--- src/rtl/scan_pkg.sv ---
// rtl/scan_pkg.sv - shared constants and helpers for the anode scanner
//
// Purpose: anode polarity helper, prescaler width helper and a generic
//          index-to-one-hot function used by the decoder.
// Ports:   none (package).
package scan_pkg;

   // Widest one-hot vector the helper can produce.
   localparam int MAX_OUTS = 256;

   // Drive level for an anode: on=1 gives the active level for the polarity.
   function automatic logic anode_level(input logic active_low, input logic on);
      return on ^ active_low;
   endfunction

   // Prescaler width; never below 1 so a PRESCALE of 1 or 2 still has a register.
   function automatic int clog2_min1(input int v);
      return (v <= 2) ? 1 : $clog2(v);
   endfunction

   // One-hot of idx; all zeros when idx falls outside 0..width-1.
   function automatic logic [MAX_OUTS-1:0] onehot(input int idx, input int width);
      logic [MAX_OUTS-1:0] r;
      for (int i = 0; i < MAX_OUTS; i++) begin
         r[i] = (i < width) && (i == idx);
      end
      return r;
   endfunction

endpackage

--- src/rtl/onehot_decoder_n.sv ---
// rtl/onehot_decoder_n.sv - combinational index to one-hot decoder with enable
//
// Purpose: decodes an N-bit index into OUTS one-hot lines.
// Ports:   idx        in  N     index to decode
//          enable     in  1     0 forces all outputs low
//          onehot_out out OUTS  one-hot result, zero for idx >= OUTS
module onehot_decoder_n #(
   parameter int N    = 3,
   parameter int OUTS = 8
) (
   input  logic [N-1:0]    idx,
   input  logic            enable,
   output logic [OUTS-1:0] onehot_out
);
   import scan_pkg::*;

   always_comb begin
      onehot_out = '0;
      if (enable) begin
         onehot_out = OUTS'(onehot(32'(idx), OUTS));
      end
   end

endmodule

--- src/rtl/anode_scan_decoder.sv ---
// rtl/anode_scan_decoder.sv - time-multiplexed 7-segment digit scanner
//
// Purpose: a prescaler steps a digit index every PRESCALE enabled cycles;
//          the next index is decoded, masked and driven onto the anodes.
// Ports:   clk        in  1           rising-edge clock
//          reset      in  1           synchronous active-high reset
//          enable     in  1           1 scans, 0 freezes and blanks
//          digit_mask in  NUM_DIGITS  bit i blanks digit i
//          anode      out NUM_DIGITS  registered anode enables
//          digit_sel  out N           registered current digit index
//          frame_done out 1           one-cycle pulse on wrap to digit 0
module anode_scan_decoder #(
   parameter int N          = 3,
   parameter int NUM_DIGITS = 8,
   parameter int PRESCALE   = 100000,
   parameter int ACTIVE_LOW = 1
) (
   input  logic                  clk,
   input  logic                  reset,
   input  logic                  enable,
   input  logic [NUM_DIGITS-1:0] digit_mask,
   output logic [NUM_DIGITS-1:0] anode,
   output logic [N-1:0]          digit_sel,
   output logic                  frame_done
);
   import scan_pkg::*;

   if (NUM_DIGITS < 1 || NUM_DIGITS > (1 << N)) begin : g_bad_digits
      $error("anode_scan_decoder: NUM_DIGITS must be in 1..2**N");
   end
   if (PRESCALE < 1) begin : g_bad_prescale
      $error("anode_scan_decoder: PRESCALE must be >= 1");
   end

   localparam int             PW        = clog2_min1(PRESCALE);
   localparam logic [PW-1:0]  PRE_LAST  = PW'(PRESCALE - 1);
   localparam logic [N-1:0]   IDX_LAST  = N'(NUM_DIGITS - 1);
   localparam logic           ANODE_ON  = anode_level(ACTIVE_LOW != 0, 1'b1);
   localparam logic           ANODE_OFF = anode_level(ACTIVE_LOW != 0, 1'b0);

   logic [PW-1:0]         pre;
   logic [N-1:0]          idx;
   logic [N-1:0]          idx_next;
   logic                  step;
   logic                  wrap;
   logic [NUM_DIGITS-1:0] dec;
   logic [NUM_DIGITS-1:0] lit;

   assign step = (pre == PRE_LAST);
   assign wrap = step && (idx == IDX_LAST);

   // Wrap explicitly at NUM_DIGITS-1 so non-power-of-two counts never
   // reach the unused upper index values.
   always_comb begin
      idx_next = idx;
      if (wrap) begin
         idx_next = '0;
      end else if (step) begin
         idx_next = idx + 1'b1;
      end
   end

   // Decoding idx_next lets anode and digit_sel change on the same edge.
   onehot_decoder_n #(
      .N    (N),
      .OUTS (NUM_DIGITS)
   ) u_dec (
      .idx        (idx_next),
      .enable     (enable),
      .onehot_out (dec)
   );

   assign lit = dec & ~digit_mask;

   always_ff @(posedge clk) begin
      if (reset) begin
         pre        <= '0;
         idx        <= '0;
         anode      <= {NUM_DIGITS{ANODE_OFF}};
         frame_done <= 1'b0;
      end else if (!enable) begin
         anode      <= {NUM_DIGITS{ANODE_OFF}};
         frame_done <= 1'b0;
      end else begin
         pre        <= step ? '0 : pre + 1'b1;
         idx        <= idx_next;
         anode      <= ANODE_ON ? lit : ~lit;
         frame_done <= wrap;
      end
   end

   // idx only ever loads idx_next, so it is the registered digit index.
   assign digit_sel = idx;

endmodule

--- config.mk ---
export PLATFORM = asap7
export DESIGN_NAME = anode_scan_decoder
export DESIGN_NICKNAME = d
export VERILOG_FILES = /design/src/rtl/scan_pkg.sv /design/src/rtl/onehot_decoder_n.sv /design/src/rtl/anode_scan_decoder.sv
export SDC_FILE = /design/constraint.sdc
export NUM_CORES = 1
export LEC_CHECK = 0
export ABC_AREA = 0
export BUFFER_PORTS_ARGS = -buffer_cell BUFx2_ASAP7_75t_R
export CAP_MARGIN = 20
export CORE_MARGIN = 1
export CORE_UTILIZATION = 55
export CORNER = TC
export DETAILED_ROUTE_END_ITERATION = 6
export PLACE_DENSITY = 0.85
export SYNTH_ARGS = -nofsm -noshare
export SYNTH_HDL_FRONTEND = slang
export SYNTH_HIERARCHICAL = 1
export SYNTH_MINIMUM_KEEP_SIZE = 0
export SYNTH_SLANG_ARGS = --single-unit
export TNS_END_PERCENT = 5
--- constraint.sdc ---
# times in ps, capacitances in fF
create_clock -name clk -period 750 [get_ports clk]
set_clock_uncertainty 15 [all_clocks]
set_input_delay 187.5 -clock clk [delete_from_list [all_inputs] [get_ports clk]]
set_output_delay 187.5 -clock clk [all_outputs]
set_load 10 [all_outputs]
**Yosys cells after proc, flatten, opt, wreduce, memory -nomap -nowiden**

Cells that the tools add are included.
W data, S select, Z words.

- Output and inout port bits: 12
- Bits in registers: 29
- Word-level logic and storage cells: 26
- Bits of input ports: 11

- Add/sub/neg operators: 2
- Bitwise logic cells: 4
- Reductions and logical operators: 3
- Multiplexer cells: 4
- Equality and inequality tests: 9

Operator list:

| cell | count |
|---|---|
| $add A17 B1 Y17 const B | 1 |
| $eq A17 B17 Y1 const B | 1 |
| $mux W17 | 1 |
| $not A8 Y8 | 2 |
| $eq A3 B3 Y1 const A | 4 |
| $and A8 B8 Y8 | 1 |
| $mux W8 | 1 |
| $eq A2 B3 Y1 const A | 2 |
| $mux W3 | 2 |
| $add A3 B1 Y3 const B | 1 |
| $eq A1 B3 Y1 const A | 1 |
| $eq A3 B3 Y1 const B | 1 |
| $logic_not A3 Y1 | 1 |
| $reduce_or A2 Y1 | 1 |
| $logic_and A1 B1 Y1 | 1 |
| $not A1 Y1 | 1 |

**Logic depth before layout (Yosys ltp)**

Gate-level depths: netlist (run 1).

- Depth in word-level cells: 7
- Depth in mapped cells: 9
- Depth with buffers taken out: 8

**Cells and area by module**

Netlist (run 1), hierarchy kept.

Modules (own cells, without submodules):

| module | cells each | area an instance (um^2) | times used | seq. area each (um^2) |
|---|---|---|---|---|
| anode_scan_decoder | 165 | 21.214 | 1 | 8.456 |
| onehot_decoder_n | 12 | 1.181 | 1 | 0.000 |

**Worst setup path after synthesis (run 1)**

No wires, ideal clock.

- Kind: input to register
- From: input enable
- To: register pre[14]
- Stages: 6
- Data required time: 714.0 ps
- Arrival: 360.9 ps
- Setup time: 21.0 ps
- Buffers on the path: 2
- Slack: 353.1 ps
- Path through: BUFx2 INVx2 OR4x2 BUFx6f OR3x1 AOI21x1

RTL lines:

| item | RTL line | source |
|---|---|---|
| start: declaration | anode_scan_decoder.sv:20 | `input logic enable,` |
| end signal: assignment | anode_scan_decoder.sv:85 | `pre <= step ? '0 : pre + 1'b1;` |
| end: declaration | anode_scan_decoder.sv:41 | `logic [PW-1:0] pre;` |

**Worst setup path after layout (run 1)**

- From: register idx[0], in the netlist digit_sel[0]
- To: output digit_sel[0]

RTL lines:

| item | RTL line | source |
|---|---|---|
| start: declaration | anode_scan_decoder.sv:42 | `logic [N-1:0] idx;` |
| start signal: assignment | anode_scan_decoder.sv:86 | `idx <= idx_next;` |
| end: declaration | anode_scan_decoder.sv:23 | `output logic [N-1:0] digit_sel,` |

No word-level cell between the ends.

==> run summary, run 1 <==
Distinct cells, synth -> 31
final count of negative-setup-slack endpoints -> 0
crit path DAT -> 202 ps
Total Neg Setup Slack -> 0 ps
clock sink count -> 29
Synth Register Bits -> 29
reg2reg start -> pre[9]
Final nets -> 212
Final min period -> 405 ps
global-route wire length before repair -> 656 um
DRC Markers -> 0
most common cell in the synthesized netlist -> DFFHQNx1
Worst-Margin Slew -> 112 ps
Root Buffer -> BUFx2
FILL cells -> 203
R2R Setup Slk -> 375 ps
status -> finished, final reports clean
Starting Density -> 0.571
CTS H-tree depth -> 2
worst-path cell chain -> INVx1 > BUFx2
Tot GR Track Use -> 0.0740
RSZ-0062 raised after global routing -> no
pins over their slew limit -> 0
cts repair resizes -> 0
Syn Inst Count -> 177
Post-synth top flop -> DFFHQNx1
CTS Buffer Depth -> 2
gpl congestion -> 0.471
ANT nets after route -> 0
vias per inst -> 6.55
Leakage -> 23.1 nW
vias in the first global route -> 1507
total CTS buffers -> 5
die area -> 70.2 um^2
share of the synthesized area in the top cell type -> 0.378
FF-to-FF End -> anode[0]
detailed placer's ending HPWL -> 296 um
Skew-Pair Late Insertion Delay -> 50 ps
share of cells above drive strength 1 -> 0.327
Post-synth ARST share -> 0
Die Y-Extent -> 8.38 um
vias -> 1625
Worst Setup EP -> digit_sel[0]
CORE AREA -> 39.2 um^2
Crit Path Max Fanout -> 5
Worst VDD drop -> 1020 uV
Req. time, crit path -> 548 ps
worst-case reg-to-reg path depth -> 8
CTS tree -> built
Ys Warns -> 33
drt first pass iters -> 4
FP Rows -> 23
Pwr Total -> 0.0851 mW
Crit-path slowest cell -> DFFHQNx1
CTS clock-pin slew for the worst setup and hold paths -> 28 ps
aggregate global routing overflow -> 0
Setup CP Type -> reg -> out
# Post-CTS Setup Buffers -> 0
Commonest cells post-synth -> DFFHQNx1 (29), INVx1 (27), OR3x1 (21), AND3x1 (12)
Port Buffers -> 22
hold crit path type -> reg -> reg
DRT iter0 DRCs -> 30
Setup crit start -> digit_sel[0]
Die W -> 8.38 um
WHS -> 50.7 ps
P&R area growth vs syn -> 14.6%
peak per-stage delay on the critical path -> 71 ps
largest area contributor in the netlist -> DFFHQNx1
Synth Net Count -> 188
hold_buf cts -> 0
top-level port count -> 23
n_diodes -> 0
Fin. Hold Viols -> 0
largest net degree at the start of global routing -> 17
Worst Setup End Kind -> primary output
syn avg cell area -> 0.127 um^2
sequential share of the synthesized area -> 0.378
dominant cells by area after synthesis -> DFFHQNx1 (38%), OR3x1 (8.2%), INVx1 (5.3%), AND3x1 (4.7%), OAI21x1 (4.7%)
Max Cap Viol -> 0
final worst-path cycle share -> 0.540
Synth Cell Area -> 22.4 um^2
Total Wirelength -> 383 um
Slew HR -> 0.650
pwr dens -> 3320 nW/um^2
Worst setup SP type -> flop
fmax -> 2470 MHz
DR WL/cell -> 1.54 um
-- report_power, final --
part	internal [mW]	total (mW)	switching, mW
clock network	0.0191	0.0347	0.0156
logic	0.00177	0.00401	0.00222
registers	0.0459	0.0464	0.000508
-- critical path, delay by kind of cell, from the launching register on --
kind | cells | cell delay [ps]
buffers and inverters | 2 | 80
DFF | 1 | 71
-- routing by layer --
layer	up-vias	share of wire	track usage	wire length, um
M1	662	-	-	-
M2	833	0.35	0.153	134
M3	105	0.50	0.151	190
M4	25	0.097	0.0252	37
M5	0	0.055	0.0328	21
M6	0	0	0	0
M7	-	0	0	0
-- layout make-up --
cell class              count  area [um^2]  share of cell area
clock buffers               8        0.846              0.0330
inverters                  31         1.43              0.0557
multi-input cells         112         12.0               0.467
flip-flops and latches     29         8.46               0.330
well taps                  46         1.34              0.0523
repair buffers             22         1.60              0.0625
-- cells by family after synthesis --
family          synth area share
simple gates               0.380
compound gates             0.111
buf+inv                   0.0872
xor+xnor                  0.0436
flops                      0.378
-- cells in the final DEF (no fill, tap or decap), types with 2 or more instances in the layout --
master	count
DFFHQNx1	29
BUFx2	28
INVx1	27
OR3x1	21
AND3x1	12
NAND2x1	10
OR4x1	10
OAI21x1	9
AND4x1	6
AND4x2	6
OR2x2	4
XNOR2x2	4
NOR2x1	4
OR4x2	3
INVx2	3
OA31x2	3
AND2x2	3
AND3x2	3
OR5x1	3
AOI21x1	2
OA21x2	2
BUFx10	2
-- per-stage QoR --
step / cell area [um^2] / utilization / std cells / setup slack, ps
after floorplan: 22.4 / - / 177 / 353
after global placement: 24.8 / 0.632 / 240 / 325
after detailed placement: 24.8 / 0.632 / 240 / 320
after CTS: 25.7 / 0.654 / 248 / 345
after global routing: 25.7 / 0.654 / 248 / 337
final: 25.7 / 0.654 / 248 / 345
-- flip-flops by register name (all words and copies together) (netlist names) --
signal and flops:
anode 8, digit_sel 3, frame_done 1, pre 17
-- worst min path at each step --
stage | startpoint | endpoint | slack [ps] | cells after the start
2_1_floorplan | pre[14] | pre[14] | 45 | 1
3_3_place_gp | pre[14] | pre[14] | 48 | 1
3_5_place_dp | pre[14] | pre[14] | 51 | 1
4_1_cts | pre[14] | pre[14] | 51 | 1
5_1_grt | pre[14] | pre[14] | 53 | 1
6_report | pre[14] | pre[14] | 51 | 1
Power figures use the tool's default switching activity.
==> inputs of run 2 (changes only) <==
Settings changed: ABC_AREA 0 to 1.
Clock period 750 ps to 390 ps, I/O delays scaled along.
==> run 2 against run 1 <==
Wire length fell by 15%; clock power rose by 92%; worst hold slack got worse by 5.6 ps; area after synthesis rose by 5.0%; global-route usage fell by 1.4 points; register-to-register slack got worse by 320 ps; via count fell by 13%; critical path type is now reg -> reg; largest cell class unchanged; largest power group unchanged.
==> run summary, run 2 <==
CTS Buffer Depth -> 2
Commonest cells post-synth -> INVx1 (33), DFFHQNx1 (29), NOR2x1 (26), NAND2x1 (25)
# Post-CTS Setup Buffers -> 0
largest area contributor in the netlist -> DFFHQNx1
commonest cells after routing, fill and taps aside -> INVx1 (33), DFFHQNx1 (29), BUFx2 (28)
Reg area -> 8.46 um^2
Synth Cell Area -> 23.5 um^2
global-route wire length before repair -> 535 um
reg2reg start -> pre[0]
Post-synth ARST share -> 0
RSZ-0062 raised after global routing -> no
Synth Register Bits -> 29
CTS clock-pin slew for the worst setup and hold paths -> 30 ps
Die Y-Extent -> 8.54 um
Pwr Total -> 0.168 mW
Cell Count, Final, Fillers Out -> 265
Setup crit start -> pre[0]
dpl cells -> 257
sequential share of the synthesized area -> 0.360
P_sw -> 0.0387 mW
Crit Path Max Fanout -> 7
gpl congestion -> 0.486
vias -> 1413
vias in the first global route -> 1355
crit path DAT -> 355 ps
aggregate global routing overflow -> 0
worst-case reg-to-reg path depth -> 11
Final min period -> 333 ps
area of placed instances -> 26.2 um^2
footprint of the multi-input gates -> 13.0 um^2
fin worst setup slack -> 57.5 ps
Most flops, register -> pre
CTS tree -> built
Worst-Margin Slew -> 125 ps
clock sink count -> 29
worst-path cell chain -> NOR2x2 > INVx2 > OR3x2 > NOR2x2 > XOR2x2 > INVx1 > INVx3 > NAND2x2 > NOR2x1 > INVx1 > OR3x1
cts repair resizes -> 0
R2R Setup Slk -> 57 ps
top-level port count -> 23
Worst Setup EP -> anode[2]
P&R area growth vs syn -> 14.8%
P_int -> 0.129 mW
DP Worst Slack -> 57.1 ps
Worst Setup End Kind -> flop
worst hold path cell count -> 1
CORE AREA -> 40.2 um^2
Root Buffer -> BUFx2
share of the synthesized area in the top cell type -> 0.360
Die W -> 8.54 um
most common cell in the synthesized netlist -> INVx1
FILL cells -> 221
Sequential Power Share -> 0.531
status -> finished, final reports clean
FF-to-FF End -> anode[2]
Total Wirelength -> 325 um
Leakage -> 23.0 nW
Comb pwr share -> 0.072
Worst setup SP type -> flop
Port Buffers -> 22
Starting Density -> 0.584
final worst-path cycle share -> 0.853
Syn Inst Count -> 192
detailed placer's ending HPWL -> 272 um
number of flip-flops in the largest register -> 17
DR WL/cell -> 1.23 um
WHS -> 45.2 ps
fmax -> 3010 MHz
pins over their slew limit -> 0
drt first pass iters -> 2
peak per-stage delay on the critical path -> 70 ps
fin area -> 27.0 um^2
Slew HR -> 0.609
Fin. Hold Viols -> 0
Crit-path slowest cell -> DFFHQNx1
FP Rows -> 23
largest net degree at the start of global routing -> 13
total CTS buffers -> 5
switching share of power -> 0.230
Max Cap Viol -> 0
Synth Net Count -> 203
Ys Warns -> 33
CTS H-tree depth -> 2
pwr dens -> 6230 nW/um^2
Tot GR Track Use -> 0.0598
hold crit path type -> reg -> reg
DRC Markers -> 0
most common cell after layout, fill and taps aside -> INVx1
fin util -> 0.671
Total Neg Setup Slack -> 0 ps
Setup CP Type -> reg -> reg
Skew-Pair Late Insertion Delay -> 50 ps
syn avg cell area -> 0.122 um^2
Post-synth top flop -> DFFHQNx1
Req. time, crit path -> 413 ps
dominant cells by area after synthesis -> DFFHQNx1 (36%), NOR2x1 (9.7%), NAND2x1 (9.3%), NOR2x2 (6.2%), INVx1 (6.1%)
final count of negative-setup-slack endpoints -> 0
Distinct cells, synth -> 28
share of cells above drive strength 1 -> 0.301
n_diodes -> 0
clock power share -> 0.396
Worst VDD drop -> 1940 uV
die area -> 72.9 um^2
DRT iter0 DRCs -> 26
Final nets -> 229
vias per inst -> 5.33
hold_buf cts -> 0
ANT nets after route -> 0
-- run 2: cell count changes in the layout (fill, tap and decap cells not counted), moves of 5 or more --
| cell | delta |
|---|---|
| AND3x1 | -5 |
| AND4x1 | -6 |
| AND4x2 | -5 |
| AO21x1 | +9 |
| INVx1 | +6 |
| NAND2x1 | +15 |
| NAND2x2 | +5 |
| NOR2x1 | +22 |
| NOR2x2 | +10 |
| OR3x1 | -11 |
| OR4x1 | -9 |
-- run 2: cell type report --
cell class                      count  share of cell area
Clock buffer                        8              0.0313
Inverter                           38              0.0653
Multi-Input combinational cell    122               0.481
Sequential cell                    29               0.313
Tap cell                           46              0.0497
Timing Repair Buffer               22              0.0594
-- run 2: kinds of logic after synthesis --
kind of cell	synth area share
flip-flops	0.360
XOR/XNOR	0.0341
AND/OR/NAND/NOR	0.431
AO/OA/AOI/OAI	0.0868
buffers and inverters	0.0880
-- run 2: power by group through the flow --
stage / logic, mW / registers, mW / clock network (mW)
detailed placement: 0.0122 / 0.0932 / 0
floorplan: 0.00986 / 0.0931 / 0
global placement: 0.0122 / 0.0931 / 0
global route: 0.0127 / 0.0894 / 0.0695
finish: 0.0122 / 0.0893 / 0.0667
CTS: 0.0122 / 0.0894 / 0.0672
-- run 2: layer usage --
layer  up-vias  routed length (um)  global-route usage
M1         632                   -                   -
M2         726                 133               0.123
M3          36                 153               0.118
M4          19                  24              0.0325
M5           0                  14              0.0205
M6           0                   0                   0
M7           -                   0                   0
-- run 2: worst min path at each step --
| stage | to | startpoint | slack (ps) |
|---|---|---|---|
| after floorplan | pre[13] | pre[13] | 41 |
| after global placement | pre[13] | pre[13] | 43 |
| after detailed placement | pre[13] | pre[13] | 45 |
| after CTS | pre[13] | pre[13] | 44 |
| after global routing | pre[13] | pre[13] | 47 |
| final | pre[13] | pre[13] | 45 |
-- run 2: critical path, delay by kind of cell (launching register included) --
| kind | cells | cell delay (ps) |
|---|---|---|
| AND/OR/NAND/NOR | 6 | 134 |
| flip-flops | 1 | 70 |
| buffers and inverters | 4 | 66 |
| XOR/XNOR | 1 | 33 |
==> inputs of run 3 (changes only) <==
==> constraint.sdc (replaced) <==
# times in ps, capacitances in fF
create_clock -name clk -period 390 [get_ports clk]
set_clock_uncertainty 15 [all_clocks]
set_input_delay 19.5 -clock clk [delete_from_list [all_inputs] [get_ports clk]]
set_output_delay 19.5 -clock clk [all_outputs]
set_load 10 [all_outputs]
==> run 3 against run 2 <==
Sequential share of layout area down 1.6 points; clock power is essentially flat; register-to-register slack barely moved; final cell count up 7.5%; largest power group unchanged; critical path depth stayed put; sequential power about the same; via count is 7.9% higher; power rose by 2.2%; count of clock-buffer cells in the layout unchanged; setup slack got worse by 0.68 ps.
==> run summary, run 3 (synthesized netlist as in run 2, its figures left out) <==
status -> finished, final reports clean
crit path DAT -> 356 ps
Tot GR Track Use -> 0.0648
detailed placer's ending HPWL -> 272 um
number of flip-flops in the largest register -> 17
Worst VDD drop -> 2040 uV
n_diodes -> 0
Leakage -> 24.4 nW
clock sink count -> 29
Total Neg Setup Slack -> 0 ps
CTS tree -> built
vias per inst -> 5.35
Worst-Margin Slew -> 125 ps
P&R area growth vs syn -> 21.0%
commonest cells after routing, fill and taps aside -> BUFx2 (48), INVx1 (33), DFFHQNx1 (29)
final count of negative-setup-slack endpoints -> 0
Most flops, register -> pre
Max Cap Viol -> 0
DR WL/cell -> 1.25 um
Die W -> 8.54 um
dpl cells -> 257
Fin. Hold Viols -> 0
FILL cells -> 210
top-level port count -> 23
Port Buffers -> 22
Req. time, crit path -> 413 ps
pins over their slew limit -> 0
Crit Path Max Fanout -> 7
pwr dens -> 6040 nW/um^2
Worst setup SP type -> flop
FP Rows -> 23
CTS Buffer Depth -> 2
Setup CP Type -> reg -> reg
Cell Count, Final, Fillers Out -> 285
Skew-Pair Late Insertion Delay -> 50 ps
die area -> 72.9 um^2
RSZ-0062 raised after global routing -> no
Slew HR -> 0.609
DRC Markers -> 0
gpl congestion -> 0.486
WHS -> 3.62 ps
fmax -> 3000 MHz
most common cell after layout, fill and taps aside -> BUFx2
global-route wire length before repair -> 583 um
Total Wirelength -> 355 um
Root Buffer -> BUFx2
final worst-path cycle share -> 0.854
drt first pass iters -> 2
Die Y-Extent -> 8.54 um
DRT iter0 DRCs -> 21
ANT nets after route -> 0
largest net degree at the start of global routing -> 13
CTS clock-pin slew for the worst setup and hold paths -> 30 ps
hold crit path type -> in -> reg
R2R Setup Slk -> 57 ps
vias in the first global route -> 1484
total CTS buffers -> 5
Final min period -> 333 ps
share of cells above drive strength 1 -> 0.360
Pwr Total -> 0.172 mW
Final nets -> 249
aggregate global routing overflow -> 0
vias -> 1524
Worst Setup End Kind -> flop
Starting Density -> 0.584
CORE AREA -> 40.2 um^2
CTS H-tree depth -> 2
-- run 3: changes by cell type in the layout (fill, tap and decap cells not counted), sizes merged --
cell	delta
BUF	+20
-- run 3: metal layers --
metal | GRT usage | vias to the layer above | wire (um)
M5 | 0.0223 | 0 | 17
M7 | 0 | - | 0
M3 | 0.134 | 44 | 171
M6 | 0 | 0 | 0
M4 | 0.0313 | 17 | 26
M1 | - | 672 | -
M2 | 0.128 | 791 | 139
-- run 3: stage by stage --
| stage | area [um^2] | utilization | setup slack (ps) |
|---|---|---|---|
| after floorplan | 23.5 | - | 71.9 |
| after global placement | 26.2 | 0.650 | 60.6 |
| after detailed placement | 26.2 | 0.650 | 57.1 |
| after CTS | 28.5 | 0.707 | 57.5 |
| after global routing | 28.5 | 0.707 | 47.3 |
| final | 28.5 | 0.707 | 56.8 |
-- run 3: worst paths after layout --
| kind | startpoint | endpoint | cells after the start |
|---|---|---|---|
| hold / removal | reset | frame_done | 4 |
| hold reg to reg | pre[13] | pre[13] | 1 |
| setup / recovery | pre[0] | anode[4] | 11 |
| setup reg to reg | pre[0] | anode[4] | 11 |
-- run 3: power breakdown --
| group | leakage, nW | internal [mW] | switching [mW] |
|---|---|---|---|
| registers | 6.31 | 0.0882 | 0.00110 |
| logic | 17.0 | 0.00695 | 0.00867 |
| clock network | 1.02 | 0.0368 | 0.0301 |
| total | 24.4 | 0.132 | 0.0398 |
-- run 3: cell type report --
class	instances	area, um^2	area share
clock buffer	8	0.846	0.0297
inverter	38	1.76	0.0620
multi-input combinational	122	13.0	0.456
sequential	29	8.46	0.297
tap	46	1.34	0.0471
timing repair buffer	42	3.06	0.108
-- run 3: timing repair --
action	4_1_cts	5_1_grt
gates resized for setup	0	0
endpoints found under the hold margin	11	0
hold buffers	20	0
setup buffers	0	0
-- run 3: worst max-delay path: stages (launching register included) --
cell      delay, ps
DFFHQNx1         70
NOR2x2           28
INVx2            12
OR3x2            41
NOR2x2           22
XOR2x2           33
INVx1            26
INVx3            18
NAND2x2          16
NOR2x1           12
INVx1            11
OR3x1            16
